The PDK used here is ASAP7 with modified .lib files: the timing, capacitance and power values were changed, while the .lef, .gds and wire RC files are unchanged. All results below are for the modified .lib, and differ from what the original PDK gives.

## src/rtl/fifo_pkg.sv

```systemverilog
// Shared FIFO definitions: pointer type and occupancy helper used by both
// the read-side and write-side controllers.
package fifo_pkg;

  localparam int FIFO_AWIDTH = 4;
  localparam int FIFO_DWIDTH = 8;

  // Pointer carries one extra wrap bit so full and empty are distinguishable.
  typedef logic [FIFO_AWIDTH:0] ptr_t;

  function automatic ptr_t ptr_diff(input ptr_t head, input ptr_t tail);
    return head - tail;
  endfunction

endpackage

```

## src/rtl/fifo_rd_ctrl.sv

```systemverilog
// Read-side controller: owns the read pointer and a registered
// first-word-fall-through output stage fed from the storage array.
module fifo_rd_ctrl
  import fifo_pkg::*;
#(
  parameter int DWIDTH = FIFO_DWIDTH,
  parameter int AWIDTH = FIFO_AWIDTH
) (
  input  logic              clk,
  input  logic              rst_n,
  input  logic [AWIDTH:0]   wptr,
  input  logic [DWIDTH-1:0] rdata,
  output logic [AWIDTH-1:0] raddr,
  output logic [AWIDTH:0]   rptr,
  output logic              empty,
  output logic              m_valid,
  input  logic              m_ready,
  output logic [DWIDTH-1:0] m_data,
  input  logic              flush,
  output logic [AWIDTH:0]   level
);

  logic [AWIDTH:0] occ;
  logic            load;

  // Occupancy uses the shared helper when the widths line up with the package type.
  generate
    if (AWIDTH == FIFO_AWIDTH) begin : g_pkg_diff
      assign occ = ptr_diff(wptr, rptr);
    end else begin : g_local_diff
      assign occ = wptr - rptr;
    end
  endgenerate

  // Status and load decision, derived from the registered pointers.
  always_comb begin
    raddr = rptr[AWIDTH-1:0];
    empty = (wptr == rptr);
    level = occ + {{AWIDTH{1'b0}}, m_valid};
    load  = 1'b0;
    if (!empty && (!m_valid || m_ready)) begin
      load = 1'b1;
    end else begin
      load = 1'b0;
    end
  end

  // Pointer and output register; flush outranks any load or pop.
  always_ff @(posedge clk or negedge rst_n) begin
    if (!rst_n) begin
      rptr    <= {(AWIDTH + 1){1'b0}};
      m_valid <= 1'b0;
      m_data  <= {DWIDTH{1'b0}};
    end else if (flush) begin
      rptr    <= wptr;
      m_valid <= 1'b0;
    end else if (load) begin
      rptr    <= rptr + {{AWIDTH{1'b0}}, 1'b1};
      m_valid <= 1'b1;
      m_data  <= rdata;
    end else if (m_ready) begin
      // Consumer drained the last entry with nothing behind it; data is kept.
      m_valid <= 1'b0;
    end
  end

endmodule

```

## config.mk

```make
export PLATFORM = asap7
export DESIGN_NAME = fifo_rd_ctrl
export DESIGN_NICKNAME = d
export VERILOG_FILES = /design/src/rtl/fifo_pkg.sv /design/src/rtl/fifo_rd_ctrl.sv
export SDC_FILE = /design/constraint.sdc
export NUM_CORES = 1
export LEC_CHECK = 0
export ABC_AREA = 1
export BC_NLDM_LIB_FILES = /design/modified/asap7sc7p5t_AO_RVT_FF_nldm_211120.lib /design/modified/asap7sc7p5t_INVBUF_RVT_FF_nldm_220122.lib /design/modified/asap7sc7p5t_OA_RVT_FF_nldm_211120.lib /design/modified/asap7sc7p5t_SIMPLE_RVT_FF_nldm_211120.lib /design/modified/asap7sc7p5t_SEQ_RVT_FF_nldm_220123.lib
export BUFFER_PORTS_ARGS = -buffer_cell BUFx3_ASAP7_75t_R
export CAP_MARGIN = 20
export CORE_UTILIZATION = 49
export CORNER = BC
export CTS_BUF_LIST = BUFx2_ASAP7_75t_R
export DETAILED_ROUTE_END_ITERATION = 16
export PLACE_DENSITY = 0.88
export SETUP_SLACK_MARGIN = 20.0
export SLEW_MARGIN = 10
export SYNTH_ARGS = -nofsm -noshare
export SYNTH_HDL_FRONTEND = slang
export SYNTH_SLANG_ARGS = --single-unit
```

## constraint.sdc

```tcl
# times in ps, capacitances in fF
create_clock -name clk -period 160 [get_ports clk]
set_input_delay 32 -clock clk [delete_from_list [all_inputs] [get_ports clk]]
set_output_delay 32 -clock clk [all_outputs]
set_load 5 [all_outputs]
```

## asap7_excerpts/config.mk

```make
# Some lines of asap7/config.mk
# A value set with ?= is a default, which the design's own settings replace.
export DONT_USE_CELLS          = *x1p*_ASAP7* *xp*_ASAP7*
export DONT_USE_CELLS          += SDF* ICG*
export IO_PLACER_H             ?= M4
export IO_PLACER_V             ?= M5
export PLACE_DENSITY ?= 0.60
export MIN_ROUTING_LAYER       ?= M2
export MIN_CLK_ROUTING_LAYER   ?= M4
export MAX_ROUTING_LAYER       ?= M7
```

## asap7_excerpts/tech.lef

```lef
# Some lines of asap7/lef/asap7_tech_1x_201209.lef
LAYER M2
  TYPE ROUTING ;
  DIRECTION HORIZONTAL ;
  WIDTH 0.018 ;
  PITCH 0.045 0.036 ;
END M2
LAYER M3
  TYPE ROUTING ;
  DIRECTION VERTICAL ;
  PITCH 0.036 ;
  WIDTH 0.018 ;
END M3
LAYER M4
  TYPE ROUTING ;
  DIRECTION HORIZONTAL ;
  PITCH 0.048 ;
  WIDTH 0.024 ;
END M4
LAYER M5
  TYPE ROUTING ;
  DIRECTION VERTICAL ;
  PITCH 0.048 ;
  WIDTH 0.024 ;
END M5
LAYER M6
  TYPE ROUTING ;
  DIRECTION HORIZONTAL ;
  PITCH 0.064 ;
  WIDTH 0.032 ;
END M6
LAYER M7
  TYPE ROUTING ;
  DIRECTION VERTICAL ;
  PITCH 0.064 ;
  WIDTH 0.032 ;
  TYPE ROUTING ;
  DIRECTION VERTICAL ;
END M7
# Some lines of asap7/lef/asap7sc7p5t_28_R_1x_220121a.lef
SITE asap7sc7p5t
  CLASS CORE ;
  SIZE 0.054 BY 0.270 ;
END asap7sc7p5t
```

## asap7_excerpts/setRC.tcl

```tcl
# Some lines of asap7/setRC.tcl
# kohm/um and fF/um, for estimates until the routed wires are extracted.
set_layer_rc -layer M2 -resistance 4.62311E-02 -capacitance 1.84542E-01
set_layer_rc -layer M3 -resistance 3.63251E-02 -capacitance 1.53955E-01
set_layer_rc -layer M4 -resistance 2.03083E-02 -capacitance 1.89434E-01
set_layer_rc -layer M5 -resistance 1.93005E-02 -capacitance 1.71593E-01
set_layer_rc -layer M6 -resistance 1.18619E-02 -capacitance 1.76146E-01
set_layer_rc -layer M7 -resistance 1.25311E-02 -capacitance 1.47030E-01
set_wire_rc -signal -resistance 3.23151E-02 -capacitance 1.73323E-01
set_wire_rc -clock -resistance 5.13971E-02 -capacitance 1.44549E-01
```

## asap7_excerpts/modified/cells.lib

```liberty
/* modified .lib (not the original values) */
/* An excerpt, not the whole library; the values are the modified ones that the flow read. It holds,
   for a selection of cell families, the type with the most total area after synthesis of the first
   run. Some cells of the worst setup path after synthesis of the first run are included. Some of
   that path's arcs have their delay table, with only the index points near the path's slews and
   loads. Where several tables fit an arc's edges, the slowest sets its delay; tables that set no
   delay on this path are left out. Further tables are examples, with their first few index points
   only. Units and nominal conditions, the same in each file, are given once. Everything else is
   left out. */
/* /design/modified/asap7sc7p5t_AO_RVT_FF_nldm_211120.lib (modified) */
library (asap7sc7p5t_AO_RVT_FF_nldm_211120) {
  delay_model : table_lookup;
  capacitive_load_unit (1,ff);
  leakage_power_unit : "1pW";
  time_unit : "1ps";
  voltage_unit : "1V";
  nom_voltage : 0.77;
  lu_table_template (delay_template_7x7_x1) {
    variable_1 : input_net_transition;
    variable_2 : total_output_net_capacitance;
  }
  power_lut_template (power_template_7x7_x1) {
    variable_1 : input_transition_time;
    variable_2 : total_output_net_capacitance;
  }
  cell (AOI21x1_ASAP7_75t_R) {
    area : 0.11664;
    leakage_power () {
      value : 101.799;
    }
    pin (Y) {
      direction : output;
      function : "(!A1 * !B) + (!A2 * !B)";
      timing () {
        related_pin : "A1";
        timing_sense : negative_unate;
        timing_type : combinational;
        cell_rise (delay_template_7x7_x1) {
          index_1 ("5, 10, 20");
          index_2 ("0.36, 0.72");
          values ( \
            "3.5212, 4.13258", \
            "4.07593, 4.75559", \
            "4.83488, 5.61748" \
          );
        }
      }
      internal_power () {
        related_pin : "B";
        when : "(!A1 * !A2)";
        rise_power (power_template_7x7_x1) {
          index_1 ("5, 10");
          index_2 ("0.36, 0.72");
          values ( \
            "0.188384, 0.191158", \
            "0.185214, 0.186752" \
          );
        }
      }
    }
    pin (A1) {
      direction : input;
      capacitance : 1.68611;
    }
    pin (A2) {
      direction : input;
      capacitance : 1.48209;
    }
    pin (B) {
      direction : input;
      capacitance : 1.6886;
    }
  }
}
/* /design/modified/asap7sc7p5t_INVBUF_RVT_FF_nldm_220122.lib (modified) */
library (asap7sc7p5t_INVBUF_RVT_FF_nldm_211120) {
  lu_table_template (delay_template_7x7_x1) {
    variable_1 : input_net_transition;
    variable_2 : total_output_net_capacitance;
  }
  cell (BUFx2_ASAP7_75t_R) {
    area : 0.0729;
    leakage_power () {
      value : 110.463;
    }
    pin (Y) {
      direction : output;
      function : "A";
    }
    pin (A) {
      direction : input;
      capacitance : 0.646287;
    }
  }
  cell (BUFx3_ASAP7_75t_R) {
    area : 0.08748;
    pin (Y) {
      direction : output;
      function : "A";
      timing () {
        related_pin : "A";
        timing_sense : positive_unate;
        timing_type : combinational;
        cell_fall (delay_template_7x7_x1) {
          index_1 ("10, 20");
          index_2 ("5.76, 11.52");
          values ( \
            "18.6537, 23.5973", \
            "21.8319, 26.7887" \
          );
        }
      }
    }
    pin (A) {
      direction : input;
      capacitance : 0.776735;
    }
  }
  cell (INVx1_ASAP7_75t_R) {
    area : 0.04374;
    leakage_power () {
      value : 53.1644;
    }
    pin (Y) {
      direction : output;
      function : "!A";
      timing () {
        related_pin : "A";
        timing_sense : negative_unate;
        timing_type : combinational;
        cell_rise (delay_template_7x7_x1) {
          index_1 ("10, 20, 40");
          index_2 ("5.76, 11.52, 23.04");
          values ( \
            "15.7465, 27.5102, 50.9973", \
            "18.4688, 30.1951, 53.6275", \
            "23.8747, 35.7869, 59.313" \
          );
        }
      }
    }
    pin (A) {
      direction : input;
      capacitance : 0.670042;
    }
  }
}
/* /design/modified/asap7sc7p5t_OA_RVT_FF_nldm_211120.lib (modified) */
library (asap7sc7p5t_OA_RVT_FF_nldm_211120) {
  lu_table_template (delay_template_7x7_x1) {
    variable_1 : input_net_transition;
    variable_2 : total_output_net_capacitance;
  }
  cell (OA21x2_ASAP7_75t_R) {
    area : 0.10206;
    leakage_power () {
      value : 117.209;
    }
    pin (Y) {
      direction : output;
      function : "(A1 * B) + (A2 * B)";
      timing () {
        related_pin : "A1";
        timing_sense : positive_unate;
        timing_type : combinational;
        cell_rise (delay_template_7x7_x1) {
          index_1 ("5, 10");
          index_2 ("1.44, 2.88");
          values ( \
            "11.0461, 12.8333", \
            "12.0782, 13.8659" \
          );
        }
      }
    }
    pin (A1) {
      direction : input;
      capacitance : 0.908985;
    }
    pin (A2) {
      direction : input;
      capacitance : 0.95328;
    }
    pin (B) {
      direction : input;
      capacitance : 0.935392;
    }
  }
}
/* /design/modified/asap7sc7p5t_SIMPLE_RVT_FF_nldm_211120.lib (modified) */
library (asap7sc7p5t_SIMPLE_RVT_FF_nldm_250407) {
  lu_table_template (delay_template_7x7) {
    variable_1 : input_net_transition;
    variable_2 : total_output_net_capacitance;
  }
  power_lut_template (power_template_7x7) {
    variable_1 : input_transition_time;
    variable_2 : total_output_net_capacitance;
  }
  cell (AND2x2_ASAP7_75t_R) {
    area : 0.08748;
    cell_leakage_power : 134.343;
    leakage_power () {
      value : 134.343;
    }
    pin (Y) {
      direction : output;
      function : "(A * B)";
      timing () {
        related_pin : "A";
        timing_sense : positive_unate;
        timing_type : combinational;
        cell_rise (delay_template_7x7) {
          index_1 ("5, 10, 20");
          index_2 ("1.44, 2.88, 5.76");
          values ( \
            "11.1414, 13.0492, 16.3401", \
            "11.8851, 13.791, 17.0776", \
            "13.2123, 15.1283, 18.4246" \
          );
        }
      }
    }
    pin (A) {
      direction : input;
      capacitance : 0.706909;
    }
    pin (B) {
      direction : input;
      capacitance : 0.721264;
    }
  }
  cell (FAx1_ASAP7_75t_R) {
    area : 0.20412;
    cell_leakage_power : 221.054;
    leakage_power () {
      value : 221.054;
    }
    pin (CON) {
      direction : output;
      function : "(!A * !B) + (!A * !CI) + (!B * !CI)";
      timing () {
        related_pin : "CI";
        timing_sense : negative_unate;
        timing_type : combinational;
        when : "(!A * B)";
        cell_rise (delay_template_7x7) {
          index_1 ("5, 10, 20");
          index_2 ("2.88, 5.76");
          values ( \
            "16.7019, 26.7085", \
            "17.7102, 27.7487", \
            "19.7685, 29.8436" \
          );
        }
      }
    }
    pin (SN) {
      direction : output;
      function : "(A * B * !CI) + (A * !B * CI) + (!A * B * CI) + (!A * !B * !CI)";
      timing () {
        related_pin : "A";
        timing_sense : non_unate;
        timing_type : combinational;
        cell_fall (delay_template_7x7) {
          index_1 ("10, 20, 40");
          index_2 ("2.88, 5.76");
          values ( \
            "37.0343, 60.9305", \
            "38.6836, 62.6033", \
            "41.7779, 65.8589" \
          );
        }
      }
    }
    pin (A) {
      direction : input;
      capacitance : 2.79929;
    }
    pin (B) {
      direction : input;
      capacitance : 3.07151;
    }
    pin (CI) {
      direction : input;
      capacitance : 2.26227;
    }
  }
  cell (NAND2x1_ASAP7_75t_R) {
    area : 0.08748;
    cell_leakage_power : 93.4692;
    leakage_power () {
      value : 93.4692;
    }
    pin (Y) {
      direction : output;
      function : "(!A) + (!B)";
      timing () {
        related_pin : "B";
        timing_sense : negative_unate;
        timing_type : combinational;
        cell_fall (delay_template_7x7) {
          index_1 ("20, 40, 80");
          index_2 ("1.44, 2.88, 5.76");
          values ( \
            "7.56859, 10.5061, 15.1812", \
            "9.3312, 13.2168, 19.2801", \
            "11.179, 16.3905, 24.5012" \
          );
        }
      }
    }
    pin (A) {
      direction : input;
      capacitance : 1.5861;
    }
    pin (B) {
      direction : input;
      capacitance : 1.58841;
    }
  }
  cell (NOR2x1_ASAP7_75t_R) {
    area : 0.08748;
    cell_leakage_power : 63.3046;
    leakage_power () {
      value : 63.3046;
    }
    pin (Y) {
      direction : output;
      function : "(!A * !B)";
      timing () {
        related_pin : "A";
        timing_sense : negative_unate;
        timing_type : combinational;
        cell_rise (delay_template_7x7) {
          index_1 ("5, 10");
          index_2 ("0.72, 1.44");
          values ( \
            "4.53052, 5.7919", \
            "5.3443, 6.64594" \
          );
        }
      }
      internal_power () {
        related_pin : "B";
        rise_power (power_template_7x7) {
          index_1 ("5, 10, 20");
          index_2 ("0.72, 1.44");
          values ( \
            "0.536155, 0.548545", \
            "0.522379, 0.532654", \
            "0.519944, 0.525158" \
          );
        }
      }
    }
    pin (A) {
      direction : input;
      capacitance : 1.03497;
    }
    pin (B) {
      direction : input;
      capacitance : 1.04898;
    }
  }
  cell (TIEHIx1_ASAP7_75t_R) {
    area : 0.04374;
    cell_leakage_power : 1.60861;
    leakage_power () {
      value : 1.60861;
    }
    pin (H) {
      direction : output;
      function : "1";
    }
  }
  cell (XNOR2x2_ASAP7_75t_R) {
    area : 0.16038;
    cell_leakage_power : 271.682;
    leakage_power () {
      value : 271.682;
    }
    pin (Y) {
      direction : output;
      function : "(A * B) + (!A * !B)";
      timing () {
        related_pin : "A";
        timing_sense : non_unate;
        timing_type : combinational;
        cell_rise (delay_template_7x7) {
          index_1 ("5, 10");
          index_2 ("1.44, 2.88, 5.76");
          values ( \
            "16.3809, 18.1721, 21.3881", \
            "17.2937, 19.0892, 22.3019" \
          );
        }
      }
    }
    pin (A) {
      direction : input;
      capacitance : 1.40691;
    }
    pin (B) {
      direction : input;
      capacitance : 1.31864;
    }
  }
}
/* /design/modified/asap7sc7p5t_SEQ_RVT_FF_nldm_220123.lib (modified) */
library (asap7sc7p5t_SEQ_RVT_FF_nldm_220123) {
  lu_table_template (delay_template_7x7) {
    variable_1 : input_net_transition;
    variable_2 : total_output_net_capacitance;
  }
  power_lut_template (passive_power_template_7x1) {
    variable_1 : input_transition_time;
  }
  cell (DFFASRHQNx1_ASAP7_75t_R) {
    area : 0.37908;
    leakage_power () {
      value : 284.1;
    }
    pin (QN) {
      direction : output;
      function : "IQN";
      timing () {
        related_pin : "CLK";
        timing_sense : non_unate;
        timing_type : rising_edge;
        cell_fall (delay_template_7x7) {
          index_1 ("5, 10");
          index_2 ("0.72, 1.44");
          values ( \
            "36.1572, 40.0363", \
            "37.6741, 41.5581" \
          );
        }
      }
    }
    pin (CLK) {
      direction : input;
      capacitance : 0.483026;
      internal_power () {
        when : "(!D * !RESETN * !SETN * !QN)";
        rise_power (passive_power_template_7x1) {
          index_1 ("5, 10, 20");
          values ( \
            "0.224115, 0.220872, 0.217731" \
          );
        }
      }
    }
    pin (D) {
      direction : input;
      capacitance : 0.598492;
    }
    pin (RESETN) {
      direction : input;
      capacitance : 0.770793;
    }
    pin (SETN) {
      direction : input;
      capacitance : 1.11788;
    }
    ff (IQN,IQNN) {
      clear : "!SETN";
      clocked_on : "CLK";
      next_state : "!D";
      preset : "!RESETN";
    }
  }
}
```

# results with the modified .lib
Use of the excerpt's cells after synthesis of the first run.
Cells by type: DFFASRHQNx1 (number 14, total area 5.307 µm²); AOI21x1 (number 25, total area 2.916 µm²); NOR2x1 (number 24, total area 2.100 µm²); INVx1 (number 36, total area 1.575 µm²); XNOR2x2 (number 8, total area 1.283 µm²); NAND2x1 (number 6, total area 0.525 µm²); FAx1 (number 2, total area 0.408 µm²); BUFx2 (number 5, total area 0.364 µm²); OA21x2 (number 3, total area 0.306 µm²); AND2x2 (number 3, total area 0.262 µm²); BUFx3 (number 2, total area 0.175 µm²); TIEHIx1 (number 1, total area 0.044 µm²); other types (10) (number 22, total area 3.499 µm²); total (number 151, total area 18.764 µm²).

Worst setup path after synthesis of the first run, arc by arc. No wires, ideal clock.

Kind: register -> output. Clock arrival at the launching flip-flop: 0.0 ps.

Arc by arc: DFFASRHQNx1 (arc CLK to QN, edges rise to fall, input slew 0.0 ps, fanout 1, load capacitance 0.78 fF, arc delay 34.9 ps, arrival at the output 34.9 ps); BUFx3 (arc A to Y, edges fall to fall, input slew 14.6 ps, fanout 6, load capacitance 7.25 fF, arc delay 21.4 ps, arrival at the output 56.3 ps); INVx1 (arc A to Y, edges fall to rise, input slew 15.7 ps, fanout 4, load capacitance 8.13 fF, arc delay 22.1 ps, arrival at the output 78.5 ps); NAND2x1 (arc B to Y, edges rise to fall, input slew 39.2 ps, fanout 1, load capacitance 2.26 fF, arc delay 11.5 ps, arrival at the output 89.9 ps); FAx1 (arc CI to CON, edges fall to rise, input slew 15.2 ps, fanout 2, load capacitance 3.65 fF, arc delay 21.5 ps, arrival at the output 111.4 ps); FAx1 (arc A to SN, edges rise to fall, input slew 37.9 ps, fanout 1, load capacitance 5.00 fF, arc delay 59.2 ps, arrival at the output 170.6 ps).

Arrival: 170.6 ps. Required time: 128.0 ps. Setup slack: -42.6 ps.

# results with the modified .lib
==> metrics.md, run 1 <==
| Metric | Value |
|---|---|
| Final setup skew | `2.134 ps` |
| Clock Latency Late Sink | `32 ps` |
| FP Rows | `22` |
| Yosys cell types | `22` |
| Failing checks | `setup timing` |
| Most used cell, CP | `FAx1` |
| DR WL M3 | `187 um` |
| Vias in the first global route | `1,470` |
| Reg2reg end | `m_data[1]$_DFFE_PN0P_` |
| Routed len/inst | `1.313 um` |
| Max VDD drop | `8.478 mV` |
| CP peak stage delay | `47 ps` |
| Setup CP Type | `reg -> out` |
| Worst-margin pin slew | `37.29 ps` |
| Post-synthesis register bit count | `14` |
| Grt total ovfl | `0` |
| GR Util All Layers | `7.344%` |
| Synthesis-to-layout area growth | `52.92%` |
| CP Data Arrival Time | `183 ps` |
| Die Y | `8.188 um` |
| Clock Tree Buf Depth | `2` |
| Layout cell share with drive strength beyond 1 | `50.00%` |
| Startpoint types | `register` |
| CP max FO | `2` |
| Final-stage net count | `261` |
| CP endpoint kind | `primary output` |
| Synth Warn # | `1` |
| Global-route wire length before repair | `636 um` |
| R2R cell count | `11` |
| M4 wire length | `33 um` |
| Final WL | `373 um` |
| Clock sinks | `14` |
| Crit path from | `rptr[0]$_DFFE_PN0P_` |
| Non-Filler Instances | `284` |
| I/O pin cnt | `41` |
| Final ANT Viol Nets | `0` |
| Final Slew Violations | `0` |
| Most frequent cell after synthesis | `INVx1` |
| GPL Wtd Cong | `0.5057` |
| Period utilisation layout | `134.5%` |
| Final Hold Viols | `0` |
| Max-Cap Viols | `0` |
| Achievable frequency | `4648 MHz` |
| Leakage dissipation | `23.14 nW` |
| Vias | `1,461` |
| Clk slew on worst S/H paths | `18 ps` |
| Relative slew slack | `88.35%` |
| Largest net degree at the start of global routing | `15` |
| RR Startpoint | `rptr[0]$_DFFE_PN0P_` |
| DRC Markers | `0` |
| Die width | `8.188 um` |
| Final min period | `215.1 ps` |
| Leading cell types by count after synthesis | `36 x INVx1, 25 x AOI21x1, 24 x NOR2x1, 14 x DFFASRHQNx1, 8 x XNOR2x2` |
| Antenna cells | `0` |
| Syn Area/Cell | `0.1243 um^2` |
| Post-synth top flop | `DFFASRHQNx1` |
| Core Area | `36.57 um^2` |
| Slowest-stage cell, CP | `DFFASRHQNx1` |
| DRT iter0 DRCs | `13` |
| Die Area | `67.04 um^2` |
| Asr flop ratio synth | `100.0%` |
| Post-synth top area share | `28.28%` |
| Ranking of synthesized cells by area | `DFFASRHQNx1 28%, AOI21x1 16%, NOR2x1 11%` |
| Dpl hpwl | `280.7 um` |
| RSZ-0062 raised after global routing | `yes` |
| Post-synth top area cell | `DFFASRHQNx1` |
| Worst Hold Class | `in -> reg` |
| Placed insts | `264` |
| Cell Pwr Density | `29,600 nW/um^2` |
| Root Buffer Master | `BUFx2` |
| Htree depth | `1` |
| Worst-path cell chain | `BUFx3 > INVx2 > NAND2x1 > FAx1 > FAx1 > XOR2x2 > BUFx6f` |
| CTS tree | `done` |
| Cell Area, Synth | `18.76 um^2` |
| Status | `complete, but fails checks` |
| Setup crit end | `level[3]` |
| Cell count after synthesis | `151` |
| Setup slack, reg-to-reg | `-45 ps` |
| M2 WL | `140 um` |
| DR pass1 iterations | `2` |
| Port bufs | `40` |
| Setup TNS | `-898.8 ps` |
| Worst EP required | `128 ps` |
| Setup violators final | `29` |
| Setup WS post-layout | `-55.15 ps` |
| Starting Density | `51.31%` |
| Num CTS Buffers | `3` |
| Post-synthesis sequential area ratio | `28.28%` |
| Vias per cell | `5.144` |
-- critical path, delay by kind of cell (launching register included) --
| kind | cells | cell delay (ps) |
|---|---|---|
| DFF | 1 | 47 |
| buffers and inverters | 3 | 38 |
| adders and majority gates | 2 | 35 |
| xor gates and xnor gates | 1 | 22 |
| and+or+nand+nor | 1 | 7 |
-- cell usage in the layout, fill, tap and decap left out --
cell type    instances
BUFx3               59
NAND2x1              6
AND2x2               2
INVx2                7
AOI211x1             1
NOR3x2               1
XNOR2x2              8
INVx3                1
BUFx6f              24
BUFx2                4
FAx1                 2
AND2x4               1
AO31x2               1
AOI21x1             25
NOR2x2               3
TIEHIx1             14
NOR3x1               6
DFFASRHQNx1         14
AO21x1               1
NOR2x1              21
OA21x2               3
XOR2x2               6
INVx1               30
-- sequential cells by signal (all words and copies together) (netlist names) --
name,cells
m_valid,1
m_data,8
rptr,5
-- power by group --
part | leakage, nW | switching (W) | internal, W
clock network | 0.166 | 0.0000403 | 0.0000219
logic | 20.5 | 0.000379 | 0.000296
registers | 2.50 | 0.0000153 | 0.0000972
-- per-stage QoR --
step | area (um^2) | hold slack (ps) | util (%) | worst slack (ps) | total power, W
floorplan | 19.49 | 15.27 | - | -34.79 | 0.0005377
global placement | 25.54 | 36.83 | 69.86 | -21.13 | 0.0006852
detailed placement | 25.54 | 36.87 | 69.86 | -23.72 | 0.0006897
CTS | 28.40 | 5.382 | 77.67 | -53.88 | 0.0008417
global route | 28.69 | 3.457 | 78.47 | -60.87 | 0.0008792
finish | 28.69 | 5.273 | 78.47 | -55.15 | 0.0008492
-- timing repair --
action,in CTS,in global routing
gates cloned,0,0
pin swaps,3,1
setup buffers,14,2
resized for setup,43,2
endpoints found under the setup margin,30,31
hold buffers,1,0
hold endpoints to repair,14,0
-- kinds of logic (layout without fill, tap and decap cells) --
group                    after synthesis  after routing  synth area share, %
adder cells (fa/ha/maj)                2              2                2.176
other                                  1             14               0.2331
XOR/XNOR                              14             14                11.97
buffers and inverters                 49            125                15.46
AO/OA/AOI/OAI                         31             31                19.81
AND/OR/NAND/NOR                       40             40                22.07
flip-flops                            14             14                28.28
-- per-layer routing --
layer | share of wire [%] | track usage [%]
M7 | 0 | 0
M6 | 0 | 0
M5 | 3.2 | 2.191
M4 | 8.8 | 2.826
M3 | 50 | 15.83
M2 | 38 | 14.94
-- how the worst min path moves through the flow --
stage / endpoint / startpoint / slack (ps) / cells past startpoint
2_1_floorplan: m_data[0]$_DFFE_PN0P_ / rst_n / 15 / 0
3_3_place_gp: m_data[1]$_DFFE_PN0P_ / rst_n / 37 / 1
3_5_place_dp: m_data[1]$_DFFE_PN0P_ / rst_n / 37 / 1
4_1_cts: m_data[5]$_DFFE_PN0P_ / rdata[5] / 5 / 3
5_1_grt: m_data[1]$_DFFE_PN0P_ / rdata[1] / 3 / 3
6_report: m_data[7]$_DFFE_PN0P_ / rdata[7] / 5 / 3
-- area by class of cell --
class,count,area [um^2]
flip-flops and latches,14,5.307
repair buffers,84,8.733
clock buffers,3,0.2187
tie cells,14,0.6124
inverters,38,1.793
well taps,44,1.283
multi-input cells,87,10.75
fillers,173,7.873
No activity file was read; power rests on OpenSTA's default activity.
==> run 2: changes to the inputs <==
- BUFFER_PORTS_ARGS: -buffer_cell BUFx3_ASAP7_75t_R -> not set
- CORE_UTILIZATION: 49 -> 36
- DONT_BUFFER_PORTS: not set -> 1
- PLACE_DENSITY: 0.88 -> 0.62
- clock period: 160 -> 270 ps (I/O delays scaled with it)
# results with the modified .lib
==> metrics.md, run 2 (synthesis gave the netlist of run 1 again) <==
| Metric | Value |
|---|---|
| Final min period | `243.7 ps` |
| Crit path from | `rptr[1]$_DFFE_PN0P_` |
| CP endpoint kind | `primary output` |
| GR Util All Layers | `4.894%` |
| Achievable frequency | `4104 MHz` |
| Top reg by flops | `m_data` |
| Global-route wire length before repair | `534 um` |
| Htree depth | `1` |
| Core Area | `50.42 um^2` |
| Synthesis-to-layout area growth | `9.793%` |
| Max reg flops | `8` |
| Final ANT Viol Nets | `0` |
| Antenna cells | `0` |
| Setup violators final | `0` |
| CTS tree | `done` |
| Layout cell share with drive strength beyond 1 | `21.34%` |
| Final Hold Viols | `0` |
| Setup TNS | `0 ps` |
| Setup crit end | `level[2]` |
| Startpoint types | `register` |
| Worst Hold Class | `in -> async` |
| FP Rows | `26` |
| DR pass1 iterations | `2` |
| Largest net degree at the start of global routing | `17` |
| Num CTS Buffers | `3` |
| Commonest non-fill, non-tap cells in the layout | `36 x INVx1, 25 x AOI21x1, 24 x NOR2x1` |
| Setup slack, reg-to-reg | `92 ps` |
| Vias per cell | `5.269` |
| Starting Density | `37.22%` |
| Die width | `9.219 um` |
| Biggest regs | `m_data x8, rptr x5, m_valid x1` |
| Worst-margin pin slew | `124.7 ps` |
| Post_cts resized | `0` |
| Total power | `0.0003583 W` |
| Die Y | `9.219 um` |
| Vias | `1,138` |
| Cell Pwr Density | `17,390 nW/um^2` |
| Clock sinks | `14` |
| Filler instances | `258` |
| CP Data Arrival Time | `190 ps` |
| Vias in the first global route | `1,137` |
| Dpl hpwl | `262.7 um` |
| Port bufs | `0` |
| Post-layout util | `40.86%` |
| DRC Markers | `0` |
| Grt total ovfl | `0` |
| Clock Latency Late Sink | `32 ps` |
| GPL Wtd Cong | `0.5104` |
| Relative slew slack | `61.04%` |
| Final-stage net count | `185` |
| Max-Cap Viols | `0` |
| Final setup skew | `1.671 ps` |
| RR Startpoint | `rptr[3]$_DFFE_PN0P_` |
| Leakage dissipation | `13.87 nW` |
| DRT iter0 DRCs | `8` |
| Final WL | `322 um` |
| Root Buffer Master | `BUFx2` |
| Clock Tree Buf Depth | `2` |
| CP max FO | `5` |
| Commonest non-fill, non-tap cell in the layout | `INVx1` |
| Max VDD drop | `2.383 mV` |
| Final Slew Violations | `0` |
| Status | `complete, no violations` |
| RSZ-0062 raised after global routing | `no` |
| Reg2reg end | `rptr[1]$_DFFE_PN0P_` |
| Clk slew on worst S/H paths | `18 ps` |
| Die Area | `84.99 um^2` |
| Period utilisation layout | `90.26%` |
| R2R cell count | `7` |
| Setup CP Type | `reg -> out` |
| Routed len/inst | `1.491 um` |
| Worst EP required | `216 ps` |
| I/O pin cnt | `41` |
run 2: cell types whose count changed in the layout (fill, tap and decap cells not counted), sizes merged:
cell | previous run | this run
BUF | 87 | 11
run 2: stage by stage:
| stage | cells | instance area (um^2) | hold slack (ps) | worst slack, ps |
|---|---|---|---|---|
| 3_5_place_dp | 210 | 20.14 | 37.57 | 55.76 |
| 2_1_floorplan | 164 | 19.33 | 37.27 | 45.45 |
| 3_3_place_gp | 209 | 19.99 | 37.64 | 57.50 |
| 5_1_grt | 216 | 20.60 | -0.09599 | 21.04 |
| 4_1_cts | 215 | 20.53 | 1.080 | 25.32 |
| 6_report | 216 | 20.60 | 1.913 | 26.31 |
run 2: worst min-delay path by stage:
stage	endpoint	slack, ps	depth (start not counted)
after floorplan	m_data[0]$_DFFE_PN0P_	37	0
after global placement	m_data[6]$_DFFE_PN0P_	38	0
after detailed placement	m_data[6]$_DFFE_PN0P_	38	0
after CTS	m_data[6]$_DFFE_PN0P_	1	0
after global routing	m_data[4]$_DFFE_PN0P_	-0.1	0
final	m_data[4]$_DFFE_PN0P_	2	0
run 2: area by class of cell:
class                      instances  area (um^2)  share of cell area (%)
clock buffer                       3       0.2187                   1.062
timing repair buffer               8       0.7436                   3.609
multi-input combinational         87        10.51                   51.03
tap                               52        1.516                   7.360
inverter                          38        1.691                   8.209
tie                               14       0.6124                   2.972
sequential                        14        5.307                   25.76
run 2: worst max-delay path, cell delays in order (launching register included):
cell	delay, ps
DFFASRHQNx1	60
XNOR2x2	26
INVx1	9
FAx1	17
FAx1	24
BUFx3	20
run 2: what timing repair did:
action	CTS	global route
hold buffers	0	1
endpoints found under the setup margin	2	0
setup buffers	2	0
hold endpoints to repair	0	4
run 2: per-layer routing:
layer / GRT usage, % / wire [um] / up-vias
M7: 0 / 0 / -
M1: - / - / 450
M5: 1.788 / 12 / 0
M2: 10.09 / 125 / 609
M6: 0 / 0 / 0
M3: 9.513 / 149 / 62
M4: 2.520 / 34 / 17
run 2: where the power goes:
| group | internal, W | leakage (nW) | switching [W] | total (W) |
|---|---|---|---|---|
| Sequential | 0.0000577 | 2.50 | 0.0000165 | 0.0000742 |
| Combinational | 0.0000735 | 11.2 | 0.000174 | 0.000248 |
| Clock | 0.0000130 | 0.166 | 0.0000236 | 0.0000365 |
| Total | 0.000144 | 13.9 | 0.000214 | 0.000358 |
==> run 3: changes to the inputs <==
==> constraint.sdc (replaced) <==
# times in ps, capacitances in fF
create_clock -name clk -period 270 [get_ports clk]
set_input_delay 67.5 -clock clk [delete_from_list [all_inputs] [get_ports clk]]
set_output_delay 67.5 -clock clk [all_outputs]
set_load 5 [all_outputs]
# results with the modified .lib
==> metrics.md, run 3 (synthesis gave the netlist of run 1 again) <==
| Metric | Value |
|---|---|
| Htree depth | `1` |
| Final-stage net count | `189` |
| Status | `complete, no violations` |
| Setup TNS | `0 ps` |
| Worst-path cell chain | `XNOR2x2 > INVx1 > FAx1 > FAx1 > BUFx3` |
| RSZ-0062 raised after global routing | `yes` |
| Dpl ws | `42.02 ps` |
| Final Hold Viols | `0` |
| Period utilisation layout | `90.19%` |
| Worst Hold Class | `in -> async` |
| Synthesis-to-layout area growth | `11.74%` |
| Worst-margin pin slew | `126.9 ps` |
| Final ANT Viol Nets | `0` |
| Commonest non-fill, non-tap cell in the layout | `INVx1` |
| Starting Density | `37.22%` |
| Filler instances | `258` |
| CP endpoint kind | `primary output` |
| DRT iter0 DRCs | `1` |
| Die width | `9.219 um` |
| Port bufs | `0` |
| CP peak stage delay | `48 ps` |
| Final setup skew | `1.583 ps` |
| M4 wire length | `32 um` |
| Dpl hpwl | `258.8 um` |
| Clk slew on worst S/H paths | `17 ps` |
| CP Data Arrival Time | `176 ps` |
| Clock Latency Late Sink | `31 ps` |
| CTS Hold Buffers Added | `0` |
| Max reg flops | `8` |
| CP max FO | `2` |
| Biggest regs | `m_data x8, rptr x5, m_valid x1` |
| Grt total ovfl | `0` |
| Setup CP Type | `reg -> out` |
| Pint | `0.0001501 W` |
| DR WL M3 | `148 um` |
| Clock Tree Buf Depth | `2` |
| DRC Markers | `0` |
| Switching Fraction | `58.91%` |
| Final Slew Violations | `0` |
| Setup violators final | `0` |
| Clock Power Share | `9.9%` |
| Achievable frequency | `4107 MHz` |
| Die Area | `84.99 um^2` |
| Vias in the first global route | `1,175` |
| Leakage dissipation | `14.27 nW` |
| Vias per cell | `5.427` |
| Sequential power share | `19.2%` |
| M2 WL | `130 um` |
| Commonest non-fill, non-tap cells in the layout | `36 x INVx1, 25 x AOI21x1, 24 x NOR2x1` |
| Final WL | `324 um` |
| Vias | `1,194` |
| Slowest-stage cell, CP | `DFFASRHQNx1` |
| Global-route wire length before repair | `539 um` |
| Layout cell share with drive strength beyond 1 | `23.21%` |
| Setup WS post-layout | `26.49 ps` |
| Max-Cap Viols | `0` |
| Largest net degree at the start of global routing | `17` |
| Antenna cells | `0` |
| Relative slew slack | `60.36%` |
| Worst EP required | `203 ps` |
| Num CTS Buffers | `3` |
| Routed len/inst | `1.473 um` |
| Max VDD drop | `2.356 mV` |
| Die Y | `9.219 um` |
| Most used cell, CP | `FAx1` |
| Startpoint types | `register` |
| Final min period | `243.5 ps` |
| Cell family with most CP delay | `flip-flops` |
| Total power | `0.0003654 W` |
| Core Area | `50.42 um^2` |
| Cell Pwr Density | `17,430 nW/um^2` |
| Hold Slack | `15.47 ps` |
| FP Rows | `26` |
| GPL Wtd Cong | `0.5168` |
| Top reg by flops | `m_data` |
| GR Util All Layers | `4.886%` |
| DR pass1 iterations | `2` |
| Root Buffer Master | `BUFx2` |
| Critical path buffer and inverter count | `2` |
| Total net switching power | `0.0002152 W` |
| Clock sinks | `14` |
| Logic pwr share | `71.0%` |
| I/O pin cnt | `41` |
| CTS tree | `done` |
-- run 3: changes by cell type in the layout (fill, tap and decap cells not counted) --
cell | before | now
BUFx3 | 6 | 11
BUFx2 | 4 | 3
-- run 3: per-layer routing --
layer  up-vias  share of wire [%]  global-route usage, %
M3          62                 46                  9.221
M4          19                9.9                  2.473
M6           0                  0                      0
M2         654                 40                  10.39
M7           -                  0                      0
M5           0                3.7                  1.838
M1         459                  -                      -
-- run 3: worst register-to-register path, stage delays in order, from the launching register on --
cell         delay, ps
DFFASRHQNx1         62
INVx1               35
NAND2x1             24
XOR2x2              24
AOI21x1              4
NOR2x1               7
NOR2x1               5
INVx1                4
-- run 3: what timing repair did --
item / CTS / global route
setup endpoints to repair: 3 / 3
pin swaps: 0 / 3
resized for setup: 0 / 0
setup buffers: 4 / 3
-- run 3: worst paths after layout --
| check | start | endpoint | slack [ps] | depth (start not counted) |
|---|---|---|---|---|
| max | rptr[1]$_DFFE_PN0P_ | level[2] | 26 | 5 |
| min in group clk | flush | m_valid$_DFFE_PN0P_ | 30 | 1 |
| min reg2reg | m_data[1]$_DFFE_PN0P_ | m_data[1]$_DFFE_PN0P_ | 50 | 3 |
| min | rst_n | m_data[6]$_DFFE_PN0P_ | 15 | 0 |
| max in group asynchronous | rst_n | rptr[0]$_DFFE_PN0P_ | 242 | 0 |
| max reg2reg | rptr[2]$_DFFE_PN0P_ | rptr[3]$_DFFE_PN0P_ | 93 | 7 |
-- run 3: per-stage QoR --
stage | area, um^2 | utilization [%] | cells
4_1_cts | 20.70 | 41.06 | 217
2_1_floorplan | 19.33 | - | 164
6_report | 20.97 | 41.58 | 220
3_5_place_dp | 20.14 | 39.94 | 210
3_3_place_gp | 19.99 | 39.65 | 209
5_1_grt | 20.97 | 41.58 | 220
-- run 3: power groups by stage --
stage | registers (W) | logic (W) | clock network (W)
after floorplan | 0.0000678 | 0.000246 | 0
after global placement | 0.0000766 | 0.000242 | 0
after detailed placement | 0.0000770 | 0.000245 | 0
after CTS | 0.0000717 | 0.000255 | 0.0000374
after global routing | 0.0000709 | 0.000270 | 0.0000396
final | 0.0000700 | 0.000259 | 0.0000360
-- run 3: area by class of cell --
| cell class | count | area (um^2) | share of cell area (%) |
|---|---|---|---|
| Multi-Input combinational cell | 87 | 10.51 | 50.14 |
| Inverter | 38 | 1.691 | 8.067 |
| Tap cell | 52 | 1.516 | 7.232 |
| Clock buffer | 3 | 0.2187 | 1.043 |
| Sequential cell | 14 | 5.307 | 25.31 |
| Timing Repair Buffer | 12 | 1.108 | 5.285 |
| Tie cell | 14 | 0.6124 | 2.921 |
